This run uses the IHP SG13G2 PDK with a modified .lib file. The gates' delay, capacitance and power values were changed, so the results differ from those of the original IHP SG13G2. The other PDK files (.lef, .gds, wire RC) are unchanged.

### src/rtl/gpio_display_scan_pkg.sv
// Shared constants for the multiplexed 7-segment scanner: segment codes and nibble/segment types.
// Latency: none (declarations only).
// Backpressure: none (declarations only).
package gpio_display_scan_pkg;

  typedef logic [3:0] nibble_t;
  typedef logic [6:0] seg_t;

  // Active-low {g,f,e,d,c,b,a}; a 0 bit lights the segment.
  localparam seg_t SEG_OFF = 7'h7F;
  localparam seg_t SEG_0   = 7'h40;
  localparam seg_t SEG_1   = 7'h79;
  localparam seg_t SEG_2   = 7'h24;
  localparam seg_t SEG_3   = 7'h30;
  localparam seg_t SEG_4   = 7'h19;
  localparam seg_t SEG_5   = 7'h12;
  localparam seg_t SEG_6   = 7'h02;
  localparam seg_t SEG_7   = 7'h78;
  localparam seg_t SEG_8   = 7'h00;
  localparam seg_t SEG_9   = 7'h10;
  localparam seg_t SEG_A   = 7'h08;
  localparam seg_t SEG_B   = 7'h03;
  localparam seg_t SEG_C   = 7'h46;
  localparam seg_t SEG_D   = 7'h21;
  localparam seg_t SEG_E   = 7'h06;
  localparam seg_t SEG_F   = 7'h0E;

endpackage

### src/rtl/gpio_display_scan_hex_a_7seg.sv
// Combinational hex nibble to active-low 7-segment pattern decoder.
// Latency: 0 cycles (pure combinational).
// Backpressure: none; output follows input continuously.
module hex_a_7seg
  import gpio_display_scan_pkg::*;
(
  input  logic [3:0] nib_i,
  output logic [6:0] seg_o
);

  // Table lookup of the glyph for each hex value.
  always_comb begin
    seg_o = SEG_OFF;
    unique case (nib_i)
      4'h0: seg_o = SEG_0;
      4'h1: seg_o = SEG_1;
      4'h2: seg_o = SEG_2;
      4'h3: seg_o = SEG_3;
      4'h4: seg_o = SEG_4;
      4'h5: seg_o = SEG_5;
      4'h6: seg_o = SEG_6;
      4'h7: seg_o = SEG_7;
      4'h8: seg_o = SEG_8;
      4'h9: seg_o = SEG_9;
      4'hA: seg_o = SEG_A;
      4'hB: seg_o = SEG_B;
      4'hC: seg_o = SEG_C;
      4'hD: seg_o = SEG_D;
      4'hE: seg_o = SEG_E;
      4'hF: seg_o = SEG_F;
      default: seg_o = SEG_OFF;
    endcase
  end

endmodule

### src/rtl/gpio_display_scan.sv
// Scans a per-frame snapshot of valor onto a common-anode multiplexed hex display; optional LEADING_ZERO_BLANK_EN.
// Latency: outputs registered one cycle after the divider/index state; valor visible the frame after its snapshot.
// Backpressure: none; free-running scan, valor sampled only at frame boundaries.
module gpio_display_scan
  import gpio_display_scan_pkg::*;
#(
  parameter int NUM_DIG   = 8,
  parameter int TICK_DIV  = 100000,
  parameter int BLANK_CYC = 16
) (
  input  logic                   clk,
  input  logic                   rst,
  input  logic [4*NUM_DIG-1:0]   valor,
  output logic [NUM_DIG-1:0]     anodos,
  output logic [6:0]             segmentos,
  output logic                   frame_done
);

  localparam int DIV_W = (TICK_DIV > 1) ? $clog2(TICK_DIV) : 1;
  localparam int IDX_W = (NUM_DIG > 1) ? $clog2(NUM_DIG) : 1;
  localparam logic [DIV_W-1:0]   DIV_LAST = DIV_W'(TICK_DIV - 1);
  localparam logic [IDX_W-1:0]   IDX_LAST = IDX_W'(NUM_DIG - 1);
  localparam logic [NUM_DIG-1:0] ANO_OFF  = '1;

  logic [DIV_W-1:0]     div_q, div_d;
  logic [IDX_W-1:0]     idx_q, idx_d;
  logic [4*NUM_DIG-1:0] snap_q, snap_d;
  logic [NUM_DIG-1:0]   ano_q, ano_d;
  logic [6:0]           seg_q, seg_d;
  logic                 fd_q, fd_d;

  logic    tick;
  logic    frame_end;
  logic    lz_blank;
  nibble_t cur_nib;
  seg_t    cur_seg;

  assign tick      = (div_q == DIV_LAST);
  assign frame_end = tick && (idx_q == IDX_LAST);

  // Pick the active digit's nibble; with leading-zero blanking, flag a non-zero
  // position whose nibble and every nibble above it are zero.
  always_comb begin
    logic zero_above;
    cur_nib    = '0;
    lz_blank   = 1'b0;
    zero_above = 1'b1;
    for (int i = NUM_DIG - 1; i >= 0; i--) begin
      zero_above = zero_above && (snap_q[4*i +: 4] == 4'h0);
      if (idx_q == IDX_W'(i)) begin
        cur_nib = snap_q[4*i +: 4];
`ifdef LEADING_ZERO_BLANK_EN
        if (i > 0 && zero_above) lz_blank = 1'b1;
`endif
      end
    end
  end

  hex_a_7seg u_dec (
    .nib_i (cur_nib),
    .seg_o (cur_seg)
  );

  // Next state: prescaler, digit index, frame snapshot and registered display drive.
  always_comb begin
    div_d  = tick ? '0 : div_q + 1'b1;
    idx_d  = idx_q;
    snap_d = snap_q;
    fd_d   = frame_end;
    ano_d  = ANO_OFF;
    seg_d  = SEG_OFF;
    if (tick) idx_d = (idx_q == IDX_LAST) ? '0 : idx_q + 1'b1;
    if (frame_end) snap_d = valor;
    // Anodes stay off for the first BLANK_CYC cycles of each slot so the
    // previous digit's segments never ghost onto the new one.
    if (int'(div_q) >= BLANK_CYC && !lz_blank) begin
      ano_d = ~(NUM_DIG'(1) << idx_q);
      seg_d = cur_seg;
    end
  end

  // State registers with asynchronous active-low reset to the dark display.
  always_ff @(posedge clk or negedge rst) begin
    if (!rst) begin
      div_q  <= '0;
      idx_q  <= '0;
      snap_q <= '0;
      ano_q  <= ANO_OFF;
      seg_q  <= SEG_OFF;
      fd_q   <= 1'b0;
    end else begin
      div_q  <= div_d;
      idx_q  <= idx_d;
      snap_q <= snap_d;
      ano_q  <= ano_d;
      seg_q  <= seg_d;
      fd_q   <= fd_d;
    end
  end

  assign anodos     = ano_q;
  assign segmentos  = seg_q;
  assign frame_done = fd_q;

endmodule
### config.mk
export PLATFORM = ihp-sg13g2
export DESIGN_NAME = gpio_display_scan
export DESIGN_NICKNAME = d
export VERILOG_FILES = /design/src/rtl/gpio_display_scan_pkg.sv /design/src/rtl/gpio_display_scan_hex_a_7seg.sv /design/src/rtl/gpio_display_scan.sv
export SDC_FILE = /design/constraint.sdc
export NUM_CORES = 1
export LEC_CHECK = 0
export BUFFER_PORTS_ARGS = -buffer_cell sg13g2_buf_2
export CAP_MARGIN = 15
export CELL_PAD_IN_SITES_DETAIL_PLACEMENT = 0
export CELL_PAD_IN_SITES_GLOBAL_PLACEMENT = 1
export CORE_ASPECT_RATIO = 1.75
export CORE_MARGIN = 20
export CORE_UTILIZATION = 41
export DETAILED_ROUTE_END_ITERATION = 12
export GPL_ROUTABILITY_DRIVEN = 1
export LIB_FILES = /design/modified/sg13g2_stdcell_typ_1p20V_25C.lib
export PLACE_DENSITY_LB_ADDON = 0.1
export SYNTH_ARGS = -nofsm -noshare
export SYNTH_HDL_FRONTEND = slang
export SYNTH_HIERARCHICAL = 1
export SYNTH_SLANG_ARGS = --single-unit
### constraint.sdc
create_clock -name clk -period 1.1 [get_ports clk]
set_input_delay 0.11 -clock clk [delete_from_list [all_inputs] [get_ports clk]]
set_output_delay 0.11 -clock clk [all_outputs]
set_load 0.05 [all_outputs]
### ihp-sg13g2_excerpts/config.mk
# Some lines of ihp-sg13g2/config.mk
# The design's config.mk overrides what is set with ?=.
export DONT_USE_CELLS += \
sg13g2_lgcp_1 \
sg13g2_sighold \
sg13g2_slgcp_1 \
sg13g2_dfrbp_2
export IO_PLACER_V ?= Metal2
export IO_PLACER_H ?= Metal3
export MIN_ROUTING_LAYER    ?= Metal2
export MAX_ROUTING_LAYER    ?= Metal5
### ihp-sg13g2_excerpts/tech.lef
# Some lines of ihp-sg13g2/lef/sg13g2_tech.lef
LAYER Metal2
  TYPE ROUTING ;
  DIRECTION VERTICAL ;
  PITCH 0.48 ;
  WIDTH 0.20 ;
END Metal2
LAYER Metal3
  TYPE ROUTING ;
  DIRECTION HORIZONTAL ;
  PITCH 0.42 ;
  WIDTH 0.20 ;
END Metal3
LAYER Metal4
  TYPE ROUTING ;
  DIRECTION VERTICAL ;
  PITCH 0.48 ;
  WIDTH 0.20 ;
END Metal4
LAYER Metal5
  TYPE ROUTING ;
  DIRECTION HORIZONTAL ;
  PITCH 0.42 ;
  WIDTH 0.20 ;
END Metal5
# Some lines of ihp-sg13g2/lef/sg13g2_stdcell.lef
SITE CoreSite
  CLASS CORE ;
  SIZE 0.48 BY 3.78 ;
END CoreSite
### ihp-sg13g2_excerpts/setRC.tcl
# Some lines of ihp-sg13g2/setRC.tcl
# kohm/um and pF/um, for estimates until the routed wires are extracted.
set_layer_rc -layer Metal2 -resistance 2.53519E-03 -capacitance 1.69121E-04
set_layer_rc -layer Metal3 -resistance 1.54329E-03 -capacitance 1.82832E-04
set_layer_rc -layer Metal4 -resistance 6.31424E-04 -capacitance 1.66454E-04
set_layer_rc -layer Metal5 -resistance 6.84051E-04 -capacitance 8.57431E-05
set_wire_rc -signal -resistance 2.07259E-03 -capacitance 1.73072E-04
set_wire_rc -clock -resistance 2.48603E-03 -capacitance 1.44812E-04
### ihp-sg13g2_excerpts/modified/cells.lib
/* Modified .lib (not the original IHP SG13G2 values) */
/* An excerpt, not the whole library; the values are the modified ones that the flow read. It holds,
   for a selection of cell families, the type with the most total area after synthesis (run 1). It
   also covers part of the worst setup path after synthesis (run 1). Some of that path's arcs have
   their delay table, with only the index points near the path's slews and loads. Where several
   tables fit an arc's edges, the slowest sets its delay; tables that set no delay on this path are
   left out. Further tables are examples, with their first few index points only. Other cells,
   attributes and tables are omitted. */
/* /design/modified/sg13g2_stdcell_typ_1p20V_25C.lib (modified) */
library (sg13g2_stdcell_typ_1p20V_25C) {
  delay_model : table_lookup;
  capacitive_load_unit (1,pf);
  leakage_power_unit : "1pW";
  time_unit : "1ns";
  voltage_unit : "1V";
  input_threshold_pct_fall : 50;
  input_threshold_pct_rise : 50;
  nom_voltage : 1.2;
  output_threshold_pct_fall : 50;
  output_threshold_pct_rise : 50;
  slew_lower_threshold_pct_fall : 20;
  slew_lower_threshold_pct_rise : 20;
  slew_upper_threshold_pct_fall : 80;
  slew_upper_threshold_pct_rise : 80;
  power_lut_template (POWER_7x7ds1) {
    variable_1 : input_transition_time;
    variable_2 : total_output_net_capacitance;
  }
  lu_table_template (TIMING_DELAY_7x7ds1) {
    variable_1 : input_net_transition;
    variable_2 : total_output_net_capacitance;
  }
  power_lut_template (passive_POWER_7x1ds1) {
    variable_1 : input_transition_time;
  }
  cell (sg13g2_a21o_1) {
    area : 12.7008;
    pin (X) {
      direction : "output";
      function : "((A1*A2)+B1)";
      timing () {
        related_pin : "A2";
        timing_sense : positive_unate;
        timing_type : combinational;
        when : "!B1";
        cell_rise (TIMING_DELAY_7x7ds1) {
          index_1 ("0.0186, 0.0966, 0.174");
          index_2 ("0.001, 0.0234, 0.039");
          values ( \
            "0.0762218, 0.13975, 0.179265", \
            "0.10612, 0.17003, 0.209542", \
            "0.127954, 0.192849, 0.232427" \
          );
        }
      }
    }
    pin (A1) {
      direction : "input";
      capacitance : 0.00230994;
    }
    pin (A2) {
      direction : "input";
      capacitance : 0.00238624;
    }
    pin (B1) {
      direction : "input";
      capacitance : 0.00223689;
    }
  }
  cell (sg13g2_a22oi_1) {
    area : 10.8486;
    cell_leakage_power : 143.031;
    pin (Y) {
      direction : "output";
      function : "!((A1*A2)+(B1*B2))";
    }
    pin (A1) {
      direction : "input";
      capacitance : 0.00263807;
    }
    pin (A2) {
      direction : "input";
      capacitance : 0.00263134;
    }
    pin (B1) {
      direction : "input";
      capacitance : 0.00258219;
    }
    pin (B2) {
      direction : "input";
      capacitance : 0.00256308;
    }
  }
  cell (sg13g2_and4_1) {
    area : 14.5152;
    cell_leakage_power : 132.161;
    pin (X) {
      direction : "output";
      function : "(A*B*C*D)";
      timing () {
        related_pin : "A";
        timing_sense : positive_unate;
        timing_type : combinational;
        cell_rise (TIMING_DELAY_7x7ds1) {
          index_1 ("0.0186, 0.0966, 0.174");
          index_2 ("0.001, 0.0234");
          values ( \
            "0.060305, 0.104224", \
            "0.0762458, 0.120529", \
            "0.0892653, 0.134034" \
          );
        }
      }
    }
    pin (A) {
      direction : "input";
      capacitance : 0.00196691;
    }
    pin (B) {
      direction : "input";
      capacitance : 0.00207151;
    }
    pin (C) {
      direction : "input";
      capacitance : 0.00206769;
    }
    pin (D) {
      direction : "input";
      capacitance : 0.00207429;
    }
  }
  cell (sg13g2_buf_16) {
    area : 45.36;
    pin (X) {
      direction : "output";
      function : "A";
      timing () {
        related_pin : "A";
        timing_sense : positive_unate;
        timing_type : combinational;
        cell_fall (TIMING_DELAY_7x7ds1) {
          index_1 ("0.0186, 0.0966");
          index_2 ("0.001, 0.3744");
          values ( \
            "0.0347176, 0.071258", \
            "0.0550863, 0.0923384" \
          );
        }
      }
    }
    pin (A) {
      direction : "input";
      capacitance : 0.0144924;
    }
  }
  cell (sg13g2_buf_8) {
    area : 23.5872;
    cell_leakage_power : 755.032;
    pin (X) {
      direction : "output";
      function : "A";
    }
    pin (A) {
      direction : "input";
      capacitance : 0.00728091;
    }
  }
  cell (sg13g2_dfrbpq_1) {
    area : 48.9888;
    cell_leakage_power : 495.201;
    pin (Q) {
      direction : "output";
      function : "IQ";
      timing () {
        related_pin : "CLK";
        timing_sense : non_unate;
        timing_type : rising_edge;
        cell_rise (TIMING_DELAY_7x7ds1) {
          index_1 ("0.0186, 0.0966");
          index_2 ("0.001, 0.0234, 0.039");
          values ( \
            "0.156312, 0.221556, 0.264872", \
            "0.193883, 0.259702, 0.303134" \
          );
        }
      }
    }
    pin (CLK) {
      direction : "input";
      capacitance : 0.00213265;
      internal_power () {
        rise_power (passive_POWER_7x1ds1) {
          index_1 ("0.0186, 0.0966");
          values ( \
            "0.0086165, 0.00831519" \
          );
        }
      }
    }
    pin (D) {
      direction : "input";
      capacitance : 0.00109311;
    }
    pin (RESET_B) {
      direction : "input";
      capacitance : 0.00391673;
    }
    ff (IQ,IQN) {
      clear : "RESET_B'";
      clocked_on : "CLK";
      next_state : "D";
    }
  }
  cell (sg13g2_inv_1) {
    area : 5.4432;
    cell_leakage_power : 44.7323;
    pin (Y) {
      direction : "output";
      function : "!(A)";
      timing () {
        related_pin : "A";
        timing_sense : negative_unate;
        timing_type : combinational;
        cell_rise (TIMING_DELAY_7x7ds1) {
          index_1 ("0.0186, 0.0966");
          index_2 ("0.001, 0.0234, 0.039");
          values ( \
            "0.0150122, 0.0619747, 0.09354", \
            "0.0290784, 0.0929867, 0.12581" \
          );
        }
      }
    }
    pin (A) {
      direction : "input";
      capacitance : 0.00260938;
    }
  }
  cell (sg13g2_mux2_1) {
    area : 18.144;
    cell_leakage_power : 273.436;
    pin (X) {
      direction : "output";
      function : "(!S*A0)+(S*A1)";
      timing () {
        related_pin : "A1";
        timing_sense : positive_unate;
        timing_type : combinational;
        cell_fall (TIMING_DELAY_7x7ds1) {
          index_1 ("0.0186, 0.0966");
          index_2 ("0.001, 0.0234, 0.039");
          values ( \
            "0.0552863, 0.0979078, 0.119292", \
            "0.0733448, 0.116529, 0.138025" \
          );
        }
      }
      internal_power () {
        related_pin : "S";
        rise_power (POWER_7x7ds1) {
          index_1 ("0.0186, 0.0966, 0.174");
          index_2 ("0.001, 0.0234, 0.039");
          values ( \
            "0.00943984, 0.00983566, 0.00986426", \
            "0.00934485, 0.0097206, 0.00978134", \
            "0.0093124, 0.00961452, 0.00967858" \
          );
        }
      }
    }
    pin (A0) {
      direction : "input";
      capacitance : 0.0025303;
    }
    pin (A1) {
      direction : "input";
      capacitance : 0.002625;
    }
    pin (S) {
      direction : "input";
      capacitance : 0.00459578;
    }
  }
  cell (sg13g2_nand2_1) {
    area : 7.2576;
    cell_leakage_power : 77.1833;
    pin (Y) {
      direction : "output";
      function : "!(A*B)";
    }
    pin (A) {
      direction : "input";
      capacitance : 0.00291479;
    }
    pin (B) {
      direction : "input";
      capacitance : 0.0030079;
    }
  }
  cell (sg13g2_nand2b_2) {
    area : 14.5152;
    pin (Y) {
      direction : "output";
      function : "!(!A_N*B)";
      timing () {
        related_pin : "A_N";
        timing_sense : positive_unate;
        timing_type : combinational;
        cell_fall (TIMING_DELAY_7x7ds1) {
          index_1 ("0.0186, 0.0966");
          index_2 ("0.001, 0.0468, 0.078");
          values ( \
            "0.0471596, 0.10541, 0.142785", \
            "0.0685367, 0.126913, 0.164336" \
          );
        }
      }
    }
    pin (A_N) {
      direction : "input";
      capacitance : 0.00222168;
    }
    pin (B) {
      direction : "input";
      capacitance : 0.00567182;
    }
  }
  cell (sg13g2_nor2_1) {
    area : 7.2576;
    cell_leakage_power : 113.605;
    pin (Y) {
      direction : "output";
      function : "!(A+B)";
      timing () {
        related_pin : "A";
        timing_sense : negative_unate;
        timing_type : combinational;
        cell_fall (TIMING_DELAY_7x7ds1) {
          index_1 ("0.0186, 0.0966");
          index_2 ("0.001, 0.0234");
          values ( \
            "0.0145853, 0.0444625", \
            "0.0298333, 0.0714833" \
          );
        }
      }
    }
    pin (A) {
      direction : "input";
      capacitance : 0.00276702;
    }
    pin (B) {
      direction : "input";
      capacitance : 0.00265634;
    }
  }
  cell (sg13g2_o21ai_1) {
    area : 9.072;
    cell_leakage_power : 119.042;
    pin (Y) {
      direction : "output";
      function : "!((A1+A2)*B1)";
      timing () {
        related_pin : "A2";
        timing_sense : negative_unate;
        timing_type : combinational;
        cell_rise (TIMING_DELAY_7x7ds1) {
          index_1 ("0.0186, 0.0966, 0.174");
          index_2 ("0.001, 0.0234");
          values ( \
            "0.0462022, 0.170928", \
            "0.0694389, 0.199074", \
            "0.0857482, 0.226568" \
          );
        }
      }
    }
    pin (A1) {
      direction : "input";
      capacitance : 0.00296696;
    }
    pin (A2) {
      direction : "input";
      capacitance : 0.00293973;
    }
    pin (B1) {
      direction : "input";
      capacitance : 0.00282447;
    }
  }
  cell (sg13g2_or3_1) {
    area : 12.7008;
    cell_leakage_power : 120.704;
    pin (X) {
      direction : "output";
      function : "(A+B+C)";
      timing () {
        related_pin : "A";
        timing_sense : positive_unate;
        timing_type : combinational;
        cell_rise (TIMING_DELAY_7x7ds1) {
          index_1 ("0.0186, 0.0966, 0.174");
          index_2 ("0.001, 0.0234, 0.039");
          values ( \
            "0.0516451, 0.105758, 0.140726", \
            "0.0843536, 0.138782, 0.173718", \
            "0.106591, 0.161893, 0.196798" \
          );
        }
      }
    }
    pin (A) {
      direction : "input";
      capacitance : 0.00217915;
    }
    pin (B) {
      direction : "input";
      capacitance : 0.00212321;
    }
    pin (C) {
      direction : "input";
      capacitance : 0.00201859;
    }
  }
  cell (sg13g2_xnor2_1) {
    area : 14.5152;
    cell_leakage_power : 167.5;
    pin (Y) {
      direction : "output";
      function : "!(A^B)";
      timing () {
        related_pin : "A";
        timing_sense : non_unate;
        timing_type : combinational;
        cell_rise (TIMING_DELAY_7x7ds1) {
          index_1 ("0.0186, 0.0966");
          index_2 ("0.001, 0.0234");
          values ( \
            "0.028286, 0.0969358", \
            "0.0426077, 0.113663" \
          );
        }
      }
      internal_power () {
        related_pin : "B";
        rise_power (POWER_7x7ds1) {
          index_1 ("0.0186, 0.0966");
          index_2 ("0.001, 0.0234");
          values ( \
            "0.00501144, 0.00499061", \
            "0.00479901, 0.00489833" \
          );
        }
      }
    }
    pin (A) {
      direction : "input";
      capacitance : 0.00539692;
    }
    pin (B) {
      direction : "input";
      capacitance : 0.00488478;
    }
  }
}
Results with the modified .lib:
Yosys cells after proc, flatten, opt, wreduce, memory -nomap -nowiden
Memory sizes are Yosys's and may differ from the RTL's.
Index checks and enable logic that the tools add are counted.

word-level totals
  register bits after elaboration = 68
  bits in read-only memories = 112
  input bits = 34
  output and inout bits = 16
  word-level logic and storage cells = 34
  memories kept = 1

memories
  name             words  width  rd ports  clocked after memory_dff  wr ports  line                                source
  (no name shown)  16     7      1         0                         0         gpio_display_scan_hex_a_7seg.sv:14  unique case (nib_i)

cells by class
  add/subtract/negate cells = 2
  magnitude comparators = 1
  equality and inequality tests = 8
  shift operators = 1
  muxes and demuxes = 12
  bitwise gates (word level) = 1
  reduce and logical (&&, ||, !) cells = 2

operators with widths
  operator                                                                 number
  4-bit two-way mux                                                        8
  17-bit by 1-bit adder with 17-bit output (second input constant)         1
  17-bit equality test (second input constant)                             1
  17-bit by 5-bit >= comparator with 1-bit output (second input constant)  1
  17-bit two-way mux                                                       1
  3-bit equality test (second input constant)                              4
  8-bit two-way mux                                                        1
  8-bit NOT                                                                1
  1-bit by 3-bit left shift with 8-bit output (first input constant)       1
  7-bit two-way mux                                                        1
  3-bit by 2-bit equality test with 1-bit output (second input constant)   2
  3-bit by 1-bit adder with 3-bit output (second input constant)           1
  3-bit by 1-bit equality test with 1-bit output (second input constant)   1
  3-bit logical NOT                                                        1
  3-bit two-way mux                                                        1
  1-bit logical AND                                                        1

Depth between registers and ports, before layout
Gate-level depths: netlist (run 1).
An unclocked memory read counts as a cell.

  depth in word-level cells = 11
  gate-level depth with buffers = 10

Modules after synthesis
Netlist (run 1), hierarchy kept.

modules (own cells, without submodules)
  module             times used  cells an instance  area each (um^2)  sequential area each (um^2)
  gpio_display_scan  1           228                5390.5            3331.2
  hex_a_7seg         1           39                 386.4             0.0

Worst setup path before layout (run 1)
OpenSTA, ideal clock, no wires.

  path kind = register -> register
  from = reg idx_q[2]
  to = reg seg_q[1] (netlist: segmentos[1])
  setup time = 0.115 ns
  arrival = 0.839 ns
  path slack = 0.146 ns
  stages on the path, launching flop included = 10
  buffers on the path = 3
  clock period less this slack = 0.954 ns
  path through = dfrbpq_1 > buf_1 > buf_1 > mux4_1 > mux2_1 > buf_16 > nand2b_2 > o21ai_1 > a21o_1 > nor2_1

between the ends
  cells in the longest elaborated chain, start to end = 11
  elaborated cells on any way between the ends = 18
  those cells by class = 7 x eq/ne; 9 x mux; 1 x reduce/logical; 1 x memory

ends and longest elaborated chain
  what                            line                     source
  start, declared                 gpio_display_scan.sv:26  logic [IDX_W-1:0] idx_q, idx_d;
  start signal, assigned          gpio_display_scan.sv:93  idx_q <= idx_d;
  3-bit equality test             gpio_display_scan.sv:50  if (idx_q == IDX_W'(i)) begin
  4-bit two-way mux (7 in a row)  gpio_display_scan.sv:50
  4-bit two-way mux (*)           gpio_display_scan.sv:50
  named net cur_nib[3]            gpio_display_scan.sv:35  nibble_t cur_nib;
  memory read 16 x 7 bit (*)      -
  named net cur_seg[1]            gpio_display_scan.sv:36  seg_t cur_seg;
  7-bit two-way mux (*)           gpio_display_scan.sv:76  if (int'(div_q) >= BLANK_CYC && !lz_blank) begin
  end signal, assigned            gpio_display_scan.sv:96  seg_q <= seg_d;
  end, declared                   gpio_display_scan.sv:29  logic [6:0] seg_q, seg_d;

Mark *: on every way through the listed nets, which the timed path passes. The rest lies on a longest branch.
A chain may end at the register's enable or synchronous reset.

Worst setup path in the final report (run 1)
  from = reg idx_q[2]
  to = reg snap_q[0]

between the ends
  cells in the longest elaborated chain, start to end = 2

ends and longest elaborated chain
  what                  line                     source
  3-bit equality test   gpio_display_scan.sv:39  assign frame_end = tick && (idx_q == IDX_LAST);
  1-bit logical AND     gpio_display_scan.sv:39
  end signal, assigned  gpio_display_scan.sv:94  snap_q <= snap_d;
  end, declared         gpio_display_scan.sv:27  logic [4*NUM_DIG-1:0] snap_q, snap_d;

Every way passes these cells.

Use of the excerpt's cells after synthesis (run 1)
cells by type
  cell type                      number  area (um^2)
  dfrbpq_1                       68      3331.2
  mux2_1                         35      635.0
  xnor2_1                        15      217.7
  nor2_1                         23      166.9
  inv_1                          22      119.8
  nand2_1                        14      101.6
  buf_8                          4       94.3
  o21ai_1                        8       72.6
  and4_1                         4       58.1
  buf_16                         1       45.4
  a22oi_1                        4       43.4
  a21o_1                         2       25.4
  nand2b_2                       1       14.5
  or3_1                          1       12.7
  types not in the excerpt (18)  65      838.3
  all cells                      267     5776.9

Cell delays on the worst setup path before layout (run 1)
OpenSTA, ideal clock, no wires.

launch
  path kind = register -> register
  clock arrival at the launching flip-flop = 0.0000 ns

arcs
  cell type  timing arc  edge in and out  slew at the input (ns)  fanout  load capacitance (pF)  arc delay (ns)  output arrival (ns)
  dfrbpq_1   CLK -> Q    rise -> rise     0.0000                  1       0.0020                 0.1501          0.1501
  buf_1      A -> X      rise -> rise     0.0208                  9       0.0330                 0.0786          0.2287
  buf_1      A -> X      rise -> rise     0.0782                  10      0.0500                 0.1186          0.3473
  mux4_1     S0 -> X     rise -> fall     0.1162                  1       0.0026                 0.1405          0.4878
  mux2_1     A1 -> X     fall -> fall     0.0216                  1       0.0142                 0.0812          0.5690
  buf_16     A -> X      fall -> fall     0.0381                  9       0.0240                 0.0421          0.6111
  nand2b_2   A_N -> Y    fall -> fall     0.0116                  5       0.0135                 0.0612          0.6723
  o21ai_1    A2 -> Y     fall -> rise     0.0309                  1       0.0024                 0.0578          0.7301
  a21o_1     A2 -> X     rise -> rise     0.0496                  1       0.0027                 0.0930          0.8232
  nor2_1     A -> Y      rise -> fall     0.0255                  1       0.0011                 0.0161          0.8393

at the end point
  arrival = 0.8393 ns
  data required time = 0.9852 ns
  path slack = 0.1459 ns

Results with the modified .lib:
==> metrics.md, run 1 <==
| Metric | Value |
|---|---|
| Status | finished, violations left |
| Failing checks | fanout limit |
| Number of cell rows | 40 |
| Worst VDD drop | 8.69 mV |
| Max Cap Violations | 0 |
| Max-slew headroom | 0.920 |
| Critical-path cell list | buf_1 > buf_1 > nand3_1 > nor3_2 > buf_2 > mux2_2 |
| Worst-path maximum fanout | 8 |
| RD Place Congestion | 0.508 |
| Clock Pin Slew Worst Setup and Hold Paths | 0.01 ns |
| DRT Pass-1 Iters | 4 |
| Antenna fix cells | 0 |
| PwrDens | 659 nW/um2 |
| # resized after CTS | 0 |
| Top cell by count, worst path | buf_1 |
| CP Class | reg -> reg |
| Clock latency on the worst-skew pair | 0.14 ns |
| Period minus WS final | 0.995 ns |
| Root Buffer Master | buf_8 |
| Area growth, synth to finish | 23.6% |
| Max-fanout violation count | 1 |
| Pleak | 376 nW |
| CTS tree | done |
| Max-slew violation count | 0 |
| Final Setup Violations | 0 |
| Die Area | 25600 um2 |
| Vias in the first global route | 2195 |
| Reg2reg setup slack | 0.11 ns |
| Die height | 197 um |
| Pin slew with the least headroom to its limit | 0.200 ns |
| Post-DRT Antenna Nets | 0 |
| Pin count of the biggest net entering global routing | 17 |
| Initial core utilization | 0.428 |
| # IOs | 50 |
| Ys Warns | 4 |
| Placed inst area | 6280 um2 |
| Vias per cell | 5.73 |
| Ratio of cells with drive above 1 in the final layout | 0.240 |
| Routed vias | 2104 |
| DR iter-0 viols | 57 |
| WL/cell | 24.6 um |
| Total Wirelength | 9040 um |
| Most used DFF post-synth | dfrbpq_1 |
| Placeable Area | 13500 um2 |
| CP required | 1.12 ns |
| Die W | 130 um |
| Worst setup EP type | flop |
| Fin area | 7140 um2 |
| Clock Sinks | 68 |
| Skew final | 0.00607 ns |
| HP Class | in -> reg |
| Initial antenna violation count | 0 |
| Synth Instances | 267 |
| # DRC | 0 |
| Reg2Reg Capture Point | snap_q[0] |
| Port Buf Inserts | 49 |
| Final TNS setup | 0 ns |
| Hpwl dp | 7030 um |
| Worst R2R Path Depth | 6 |
| Syn Std Cell Area | 5780 um2 |
| Grt total ovfl | 0 |
| CTS HTree Levels | 4 |
| Filler instances | 744 |
| Post-synthesis sequential area ratio | 0.577 |
| Total global-route track usage | 0.0529 |
| Seq cells post-synth | 68 |
| Endpoints failing hold | 0 |
| Synthesized Nets | 301 |
| # Post-CTS Setup Buffers | 0 |
| Tap cells | 0 |
| Setup repair after global routing missed its margin | no |
| Startpoint Class | flop |
| Slowest-stage cell, CP | dfrbpq_1 |
| Avg Synthesized Cell Area | 21.6 um2 |
| Hold EP | snap_q[14] |
| Post-route clock period utilization | 0.904 |
| Worst Path Arrival | 1.02 ns |
| Fmax | 1010 MHz |
| Max Buffers Root-to-Sink | 2 |
| Hold Path Stages | 2 |
| Hold path startpoint | valor[14] |
| Worst R2R Start | idx_q[2] |
| Max incr delay on CP | 0.20 ns |
| First-pass GRT wire length | 14400 um |
| Fin nets | 391 |
| Count of unique library cells instantiated by Yosys | 32 |
| TritonCTS Buffers | 17 |
| CTS Hold Bufs | 0 |
==> worst max-delay path by stage <==
stage / from / to / slack [ns] / depth (start not counted)
final: idx_q[2] / snap_q[0] / 0.11 / 6
after global routing: idx_q[2] / segmentos[5] / 0.04 / 9
after floorplan: idx_q[2] / segmentos[1] / 0.15 / 9
after detailed placement: idx_q[2] / snap_q[0] / 0.09 / 6
after CTS: idx_q[2] / snap_q[0] / 0.08 / 6
after global placement: idx_q[2] / snap_q[0] / 0.1 / 6
==> layout make-up <==
type / instances / area (um2) / share of cell area
sequential: 68 / 3330 / 0.467
clock buffer: 29 / 858 / 0.120
inverter: 22 / 120 / 0.0168
timing repair buffer: 84 / 708 / 0.0991
multi-input combinational: 164 / 2120 / 0.297
==> stage by stage <==
stage                     hold WS [ns]  power (mW)  instances  utilization  setup WS (ns)
after floorplan                  0.198        2.59        267            -          0.146
after global placement           0.231        2.65        338        0.465         0.0993
after detailed placement         0.231        2.65        338        0.465         0.0907
after CTS                       0.0746        4.75        367        0.529         0.0843
after global routing            0.0732        4.86        367        0.529         0.0351
final                           0.0905        4.71        367        0.529          0.105
==> sequential cells by signal (all words and copies together) (netlist names) <==
name        cells
snap_q         32
div_q          17
anodos          8
segmentos       7
idx_q           3
frame_done      1
==> cell families (layout without fill, tap and decap cells) <==
kind of cell | count (synthesis) | in the layout | synth area share
AOI/OAI and AO/OA | 16 | 16 | 0.0286
xor gates and xnor gates | 17 | 17 | 0.0427
and+or+nand+nor | 88 | 88 | 0.139
buffers and inverters | 35 | 135 | 0.0562
muxes | 43 | 43 | 0.156
DFF | 68 | 68 | 0.577
==> cell usage after synthesis, types with 2 or more instances <==
master,number,area share
o21ai_1,8,0.013
and2_1,2,0.0031
a22oi_1,4,0.0075
dfrbpq_1,68,0.58
nand4_1,8,0.015
nand2_1,14,0.018
nand2b_1,5,0.0079
buf_8,4,0.016
buf_1,7,0.0088
mux2_1,35,0.11
xnor2_1,15,0.038
nor2b_1,4,0.0063
mux4_1,6,0.040
nand3_1,9,0.014
xor2_1,2,0.0050
inv_1,22,0.021
nor3_1,10,0.016
mux2_2,2,0.0069
and4_1,4,0.010
a21o_1,2,0.0044
nor4_1,3,0.0057
nor2_1,23,0.029
==> worst max-delay path: cells and delay by family, from the launching register on <==
family / cells / cell delay [ns]
buf+inv: 3 / 0.28
flops: 1 / 0.20
mux: 1 / 0.10
simple gates: 2 / 0.28
==> power breakdown <==
group / internal [mW] / switching (mW)
sequential: 2.58 / 0
clock: 1.32 / 0.743
combinational: 0.0202 / 0.0352
==> per-layer routing <==
metal   track usage  routed length (um)
Metal3       0.0761                3680
Metal5            0                   0
Metal2        0.145                5100
Metal4     0.000555                 261
==> cells in the final DEF (no fill, tap or decap), types with 2 or more instances in the layout <==
cell	n
nor2_1	23
inv_1	22
and2_1	2
a22oi_1	4
a21o_1	2
mux2_1	35
mux2_2	2
dfrbpq_1	68
nor3_1	10
mux4_1	6
nor4_1	3
nand2b_1	5
nor2b_1	4
and4_1	4
buf_2	66
o21ai_1	8
buf_16	16
xor2_1	2
xnor2_1	15
nand2_1	14
buf_1	30
nand3_1	9
nand4_1	8
Note: power is estimated with default switching activity, not from simulation.
==> run 2, diff against run 1 <==
==> constraint.sdc (replaced) <==
create_clock -name clk -period 1 [get_ports clk]
set_input_delay 0.1 -clock clk [delete_from_list [all_inputs] [get_ports clk]]
set_output_delay 0.1 -clock clk [all_outputs]
set_load 0.05 [all_outputs]
Results with the modified .lib:
==> run 2 against run 1 <==
The run still ends with fanout limit unresolved; clock power rose by 9.7%; power rose by 9.9%; non-clock buffer count rose by 5; sequential share of layout area fell by 0.21 points; wire length rose by 2.6%; critical path depth rose by 1; via count rose by 0.67%; final cell count rose by 1.4%; fmax rose by 9.1%; largest cell class unchanged.
==> metrics.md, run 2 (synthesized netlist as in run 1, its figures left out) <==
| Metric | Value |
|---|---|
| Tap cells | 0 |
| CP required | 1.02 ns |
| Gate power share | 0.012 |
| Clock share of power | 0.439 |
| Die W | 130 um |
| Startpoint Class | flop |
| Fin nets | 396 |
| Pin count of the biggest net entering global routing | 17 |
| Pin slew with the least headroom to its limit | 0.186 ns |
| Failing checks | fanout limit |
| Die Area | 25600 um2 |
| PwrDens | 720 nW/um2 |
| TritonCTS Buffers | 17 |
| Port Buf Inserts | 49 |
| Post-DRT Antenna Nets | 0 |
| Sw power | 0.849 mW |
| HP Class | in -> reg |
| Grt total ovfl | 0 |
| Vias per cell | 5.69 |
| Die height | 197 um |
| DRT Pass-1 Iters | 4 |
| Filler instances | 747 |
| Initial antenna violation count | 0 |
| First-pass GRT wire length | 14300 um |
| Ratio of cells with drive above 1 in the final layout | 0.242 |
| Routed vias | 2118 |
| Number of cell rows | 40 |
| Switching part of the total | 0.164 |
| Internal power | 4.32 mW |
| Skew final | 0.00787 ns |
| Max FFs per register | 32 |
| Antenna fix cells | 0 |
| DR iter-0 viols | 65 |
| Root Buffer Master | buf_8 |
| Max-slew violation count | 0 |
| # DRC | 0 |
| Worst VDD drop | 5.50 mV |
| Setup repair after global routing missed its margin | no |
| Final Setup Violations | 0 |
| CTS HTree Levels | 4 |
| Area growth, synth to finish | 24.2% |
| Total Wirelength | 9280 um |
| Max Buffers Root-to-Sink | 2 |
| Biggest register | snap_q |
| Worst Path Arrival | 0.93 ns |
| Hpwl dp | 7150 um |
| CP Class | reg -> reg |
| RD Place Congestion | 0.510 |
| Fmax | 1100 MHz |
| Placed inst area | 6300 um2 |
| Max-fanout violation count | 1 |
| Sequential power share | 0.550 |
| Final TNS setup | 0 ns |
| # IOs | 50 |
| Commonest non-fill, non-tap cells in the layout | dfrbpq_1, buf_2, mux2_1, buf_1, nor2_1 |
| Initial core utilization | 0.428 |
| Clock latency on the worst-skew pair | 0.14 ns |
| Post-route clock period utilization | 0.912 |
| Vias in the first global route | 2211 |
| CTS Hold Bufs | 0 |
| Endpoints failing hold | 0 |
| Worst setup EP type | flop |
| CTS tree | done |
| Total global-route track usage | 0.0529 |
| Worst-path maximum fanout | 7 |
| Max-slew headroom | 0.926 |
| WL/cell | 24.9 um |
| Placeable Area | 13500 um2 |
| Clock Sinks | 68 |
| Reg2reg setup slack | 0.09 ns |
| Layout Utilization | 0.532 |
| Worst hold slack | 0.0793 ns |
| Clock Pin Slew Worst Setup and Hold Paths | 0.01 ns |
| Pleak | 374 nW |
| Status | finished, violations left |
| Period minus WS final | 0.912 ns |
| Max Cap Violations | 0 |
| Fin area | 7180 um2 |
run 2: layout make-up:
class / instances / area [um2] / share of cell area
Timing Repair Buffer: 89 / 744 / 0.104
Clock buffer: 29 / 858 / 0.120
Multi-Input combinational cell: 164 / 2120 / 0.295
Inverter: 22 / 120 / 0.0167
Sequential cell: 68 / 3330 / 0.465
run 2: metrics by stage:
stage          instances  total power, mW  worst slack (ns)
2_1_floorplan        267             2.85            0.0459
3_3_place_gp         342             2.91            0.0513
3_5_place_dp         342             2.91            0.0227
4_1_cts              371             5.22            0.0215
5_1_grt              372             5.33           0.00391
6_report             372             5.17            0.0885
run 2: layer usage:
metal	GRT usage	part of all wire	wire length, um	up-vias
Metal4	0	0.015	142	0
Metal2	0.147	0.59	5450	911
Metal1	-	-	-	1189
Metal3	0.0749	0.40	3690	18
Metal5	0	0	0	-
run 2: what timing repair did:
| item | in CTS | in global routing |
|---|---|---|
| gates resized for setup | 0 | 4 |
| endpoints found under the setup margin | 0 | 16 |
| endpoints found under the hold margin | 0 | 0 |
| setup buffers | 0 | 1 |
run 2: worst paths after layout:
kind | startpoint | to | depth (start not counted)
setup / recovery | idx_q[2] | segmentos[1] | 7
hold / removal | valor[19] | snap_q[19] | 2
setup reg to reg | idx_q[2] | segmentos[1] | 7
hold reg to reg | div_q[3] | div_q[3] | 1
max in group asynchronous | rst | div_q[14] | 3
min in group asynchronous | rst | snap_q[31] | 1
run 2: worst max-delay path, stage by stage (launching register included):
cell	delay, ns
dfrbpq_2	0.19
buf_1	0.09
mux4_1	0.14
mux2_1	0.11
nand2b_2	0.08
o21ai_1	0.07
a21o_1	0.10
nor2_1	0.02
run 2: power groups by stage:
stage	Clock, mW	Combinational (mW)	Sequential, mW
after global routing	2.42	0.0699	2.84
after CTS	2.32	0.0628	2.84
after detailed placement	0	0.0624	2.85
after floorplan	0	0.0000340	2.85
final	2.27	0.0604	2.84
after global placement	0	0.0600	2.85
==> run 3, diff against run 2 <==
==> constraint.sdc (replaced) <==
create_clock -name clk -period 0.8 [get_ports clk]
set_input_delay 0.08 -clock clk [delete_from_list [all_inputs] [get_ports clk]]
set_output_delay 0.08 -clock clk [all_outputs]
set_load 0.05 [all_outputs]
Results with the modified .lib:
==> run 3 against run 2 <==
The flow finishes with violations (fanout limit, setup timing); sequential power rose by 25%; die area did not move; core utilization increased by 4.2 points; sequential share of layout area down 3.4 points; clock skew shrank 0.0019 ns; worst hold slack lost 0.019 ns; critical path type unchanged; critical endpoint is now segmentos[6].
==> metrics.md, run 3 (synthesized netlist as in run 1, its figures left out) <==
| Metric | Value |
|---|---|
| Fmax | 1150 MHz |
| Worst VDD drop | 19.5 mV |
| Fin area | 7750 um2 |
| Biggest register | snap_q |
| Routed vias | 2318 |
| Worst setup EP type | flop |
| Worst-path maximum fanout | 8 |
| Critical-path cell list | mux2_1 > a221oi_1 > a21o_1 > o21ai_1 > buf_2 > and2_2 > a22oi_1 > o21ai_1 > nor2_1 |
| CTS tree | done |
| Total Wirelength | 9400 um |
| Skew final | 0.00595 ns |
| PwrDens | 839 nW/um2 |
| Tap cells | 0 |
| Final Setup Violations | 7 |
| Max-slew violation count | 0 |
| Max Buffers Root-to-Sink | 2 |
| Total power | 6.50 mW |
| Worst path bufs/invs | 1 |
| First-pass GRT wire length | 14900 um |
| Endpoints failing hold | 0 |
| Placeable Area | 13500 um2 |
| # DRC | 0 |
| Register area | 3340 um2 |
| Die Area | 25600 um2 |
| Pin count of the biggest net entering global routing | 17 |
| Pin slew with the least headroom to its limit | 0.106 ns |
| Port Buf Inserts | 49 |
| Vias in the first global route | 2446 |
| CTS HTree Levels | 4 |
| Top cell by count, worst path | o21ai_1 |
| Max Cap Violations | 0 |
| CP required | 0.82 ns |
| Startpoint Class | flop |
| Max FFs per register | 32 |
| Clock latency on the worst-skew pair | 0.14 ns |
| Post-DRT Antenna Nets | 0 |
| Failing checks | fanout limit, setup timing |
| Die W | 130 um |
| Crit. path cell count | 9 |
| Delay-heaviest family, CP | compound AO/OA/AOI/OAI gates |
| HP Class | in -> reg |
| Vias per cell | 5.42 |
| Root Buffer Master | buf_8 |
| Worst R2R Start | idx_q[2] |
| Post-route clock period utilization | 1.09 |
| Die height | 197 um |
| DR iter-0 viols | 74 |
| Reg2Reg Capture Point | segmentos[6] |
| Initial antenna violation count | 0 |
| Antenna fix cells | 0 |
| # IOs | 50 |
| CP Class | reg -> reg |
| Clock Pin Slew Worst Setup and Hold Paths | 0.01 ns |
| Commonest non-fill, non-tap cells in the layout | buf_2, buf_1, dfrbpq_1 |
| Reg2reg setup slack | -0.07 ns |
| Total global-route track usage | 0.0544 |
| Placed inst area | 6660 um2 |
| Max-fanout violation count | 1 |
| Worst setup startpoint | idx_q[2] |
| Status | finished, violations left |
| Worst hold slack | 0.0603 ns |
| Hpwl dp | 7270 um |
| DRT Pass-1 Iters | 4 |
| Clock Sinks | 68 |
| Worst R2R Path Depth | 9 |
| Filler instances | 742 |
| Critical Path End | segmentos[6] |
| Period minus WS final | 0.868 ns |
| Fin nets | 449 |
| Layout Utilization | 0.574 |
| Worst Path Arrival | 0.89 ns |
| Setup repair after global routing missed its margin | yes |
| Area growth, synth to finish | 34.1% |
| RD Place Congestion | 0.509 |
| Initial core utilization | 0.428 |
| Ratio of cells with drive above 1 in the final layout | 0.264 |
| Multi-input logic area | 2140 um2 |
| Setup ws final | -0.0682 ns |
| Max incr delay on CP | 0.18 ns |
| Number of cell rows | 40 |
| TritonCTS Buffers | 17 |
| Slowest-stage cell, CP | dfrbpq_2 |
| Max-slew headroom | 0.958 |
| Pleak | 353 nW |
| Commonest non-fill, non-tap cell in the layout | buf_2 |
| Grt total ovfl | 0 |
| WL/cell | 22.0 um |
-- run 3: worst min path at each step --
stage                   start    endpoint  slack (ns)  cells past startpoint
CTS                 valor[27]  snap_q[27]        0.04                      2
detailed placement  valor[27]  snap_q[27]        0.20                      2
finish              valor[29]  snap_q[29]        0.06                      2
global placement    valor[29]  snap_q[29]        0.20                      2
floorplan           valor[10]  snap_q[10]        0.17                      1
global route        valor[15]  snap_q[15]        0.04                      2
-- run 3: timing repair --
| action | in CTS | in global routing |
|---|---|---|
| gates resized for setup | 7 | 15 |
| cloned | 0 | 0 |
| hold buffers | 0 | 0 |
| setup buffers | 5 | 5 |
| setup endpoints to repair | 24 | 39 |
| pin swaps | 15 | 16 |
-- run 3: report_power, final --
group	internal (mW)	total (mW)	switching (mW)
Sequential	3.55	3.55	0
Combinational	0.0278	0.0769	0.0490
Clock	1.84	2.87	1.03
Total	5.42	6.50	1.08
-- run 3: through the flow --
stage | setup slack (ns) | instances | setup TNS (ns)
after floorplan | -0.0560 | 267 | -0.155
after global placement | -0.0840 | 388 | -0.634
after detailed placement | -0.0892 | 388 | -0.647
after CTS | -0.0674 | 425 | -0.419
after global routing | -0.134 | 428 | -1.08
final | -0.0682 | 428 | -0.434
-- run 3: per-layer routing --
layer / routed length, um / global-route usage / up-vias
Metal5: 0 / 0 / -
Metal4: 144 / 0 / 0
Metal3: 3950 / 0.0828 / 27
Metal2: 5300 / 0.143 / 995
Metal1: - / - / 1296
-- run 3: cell type report --
type                       instances  share of cell area
sequential                        68               0.431
timing repair buffer             142               0.164
inverter                          22              0.0155
clock buffer                      32               0.114
multi-input combinational        164               0.276
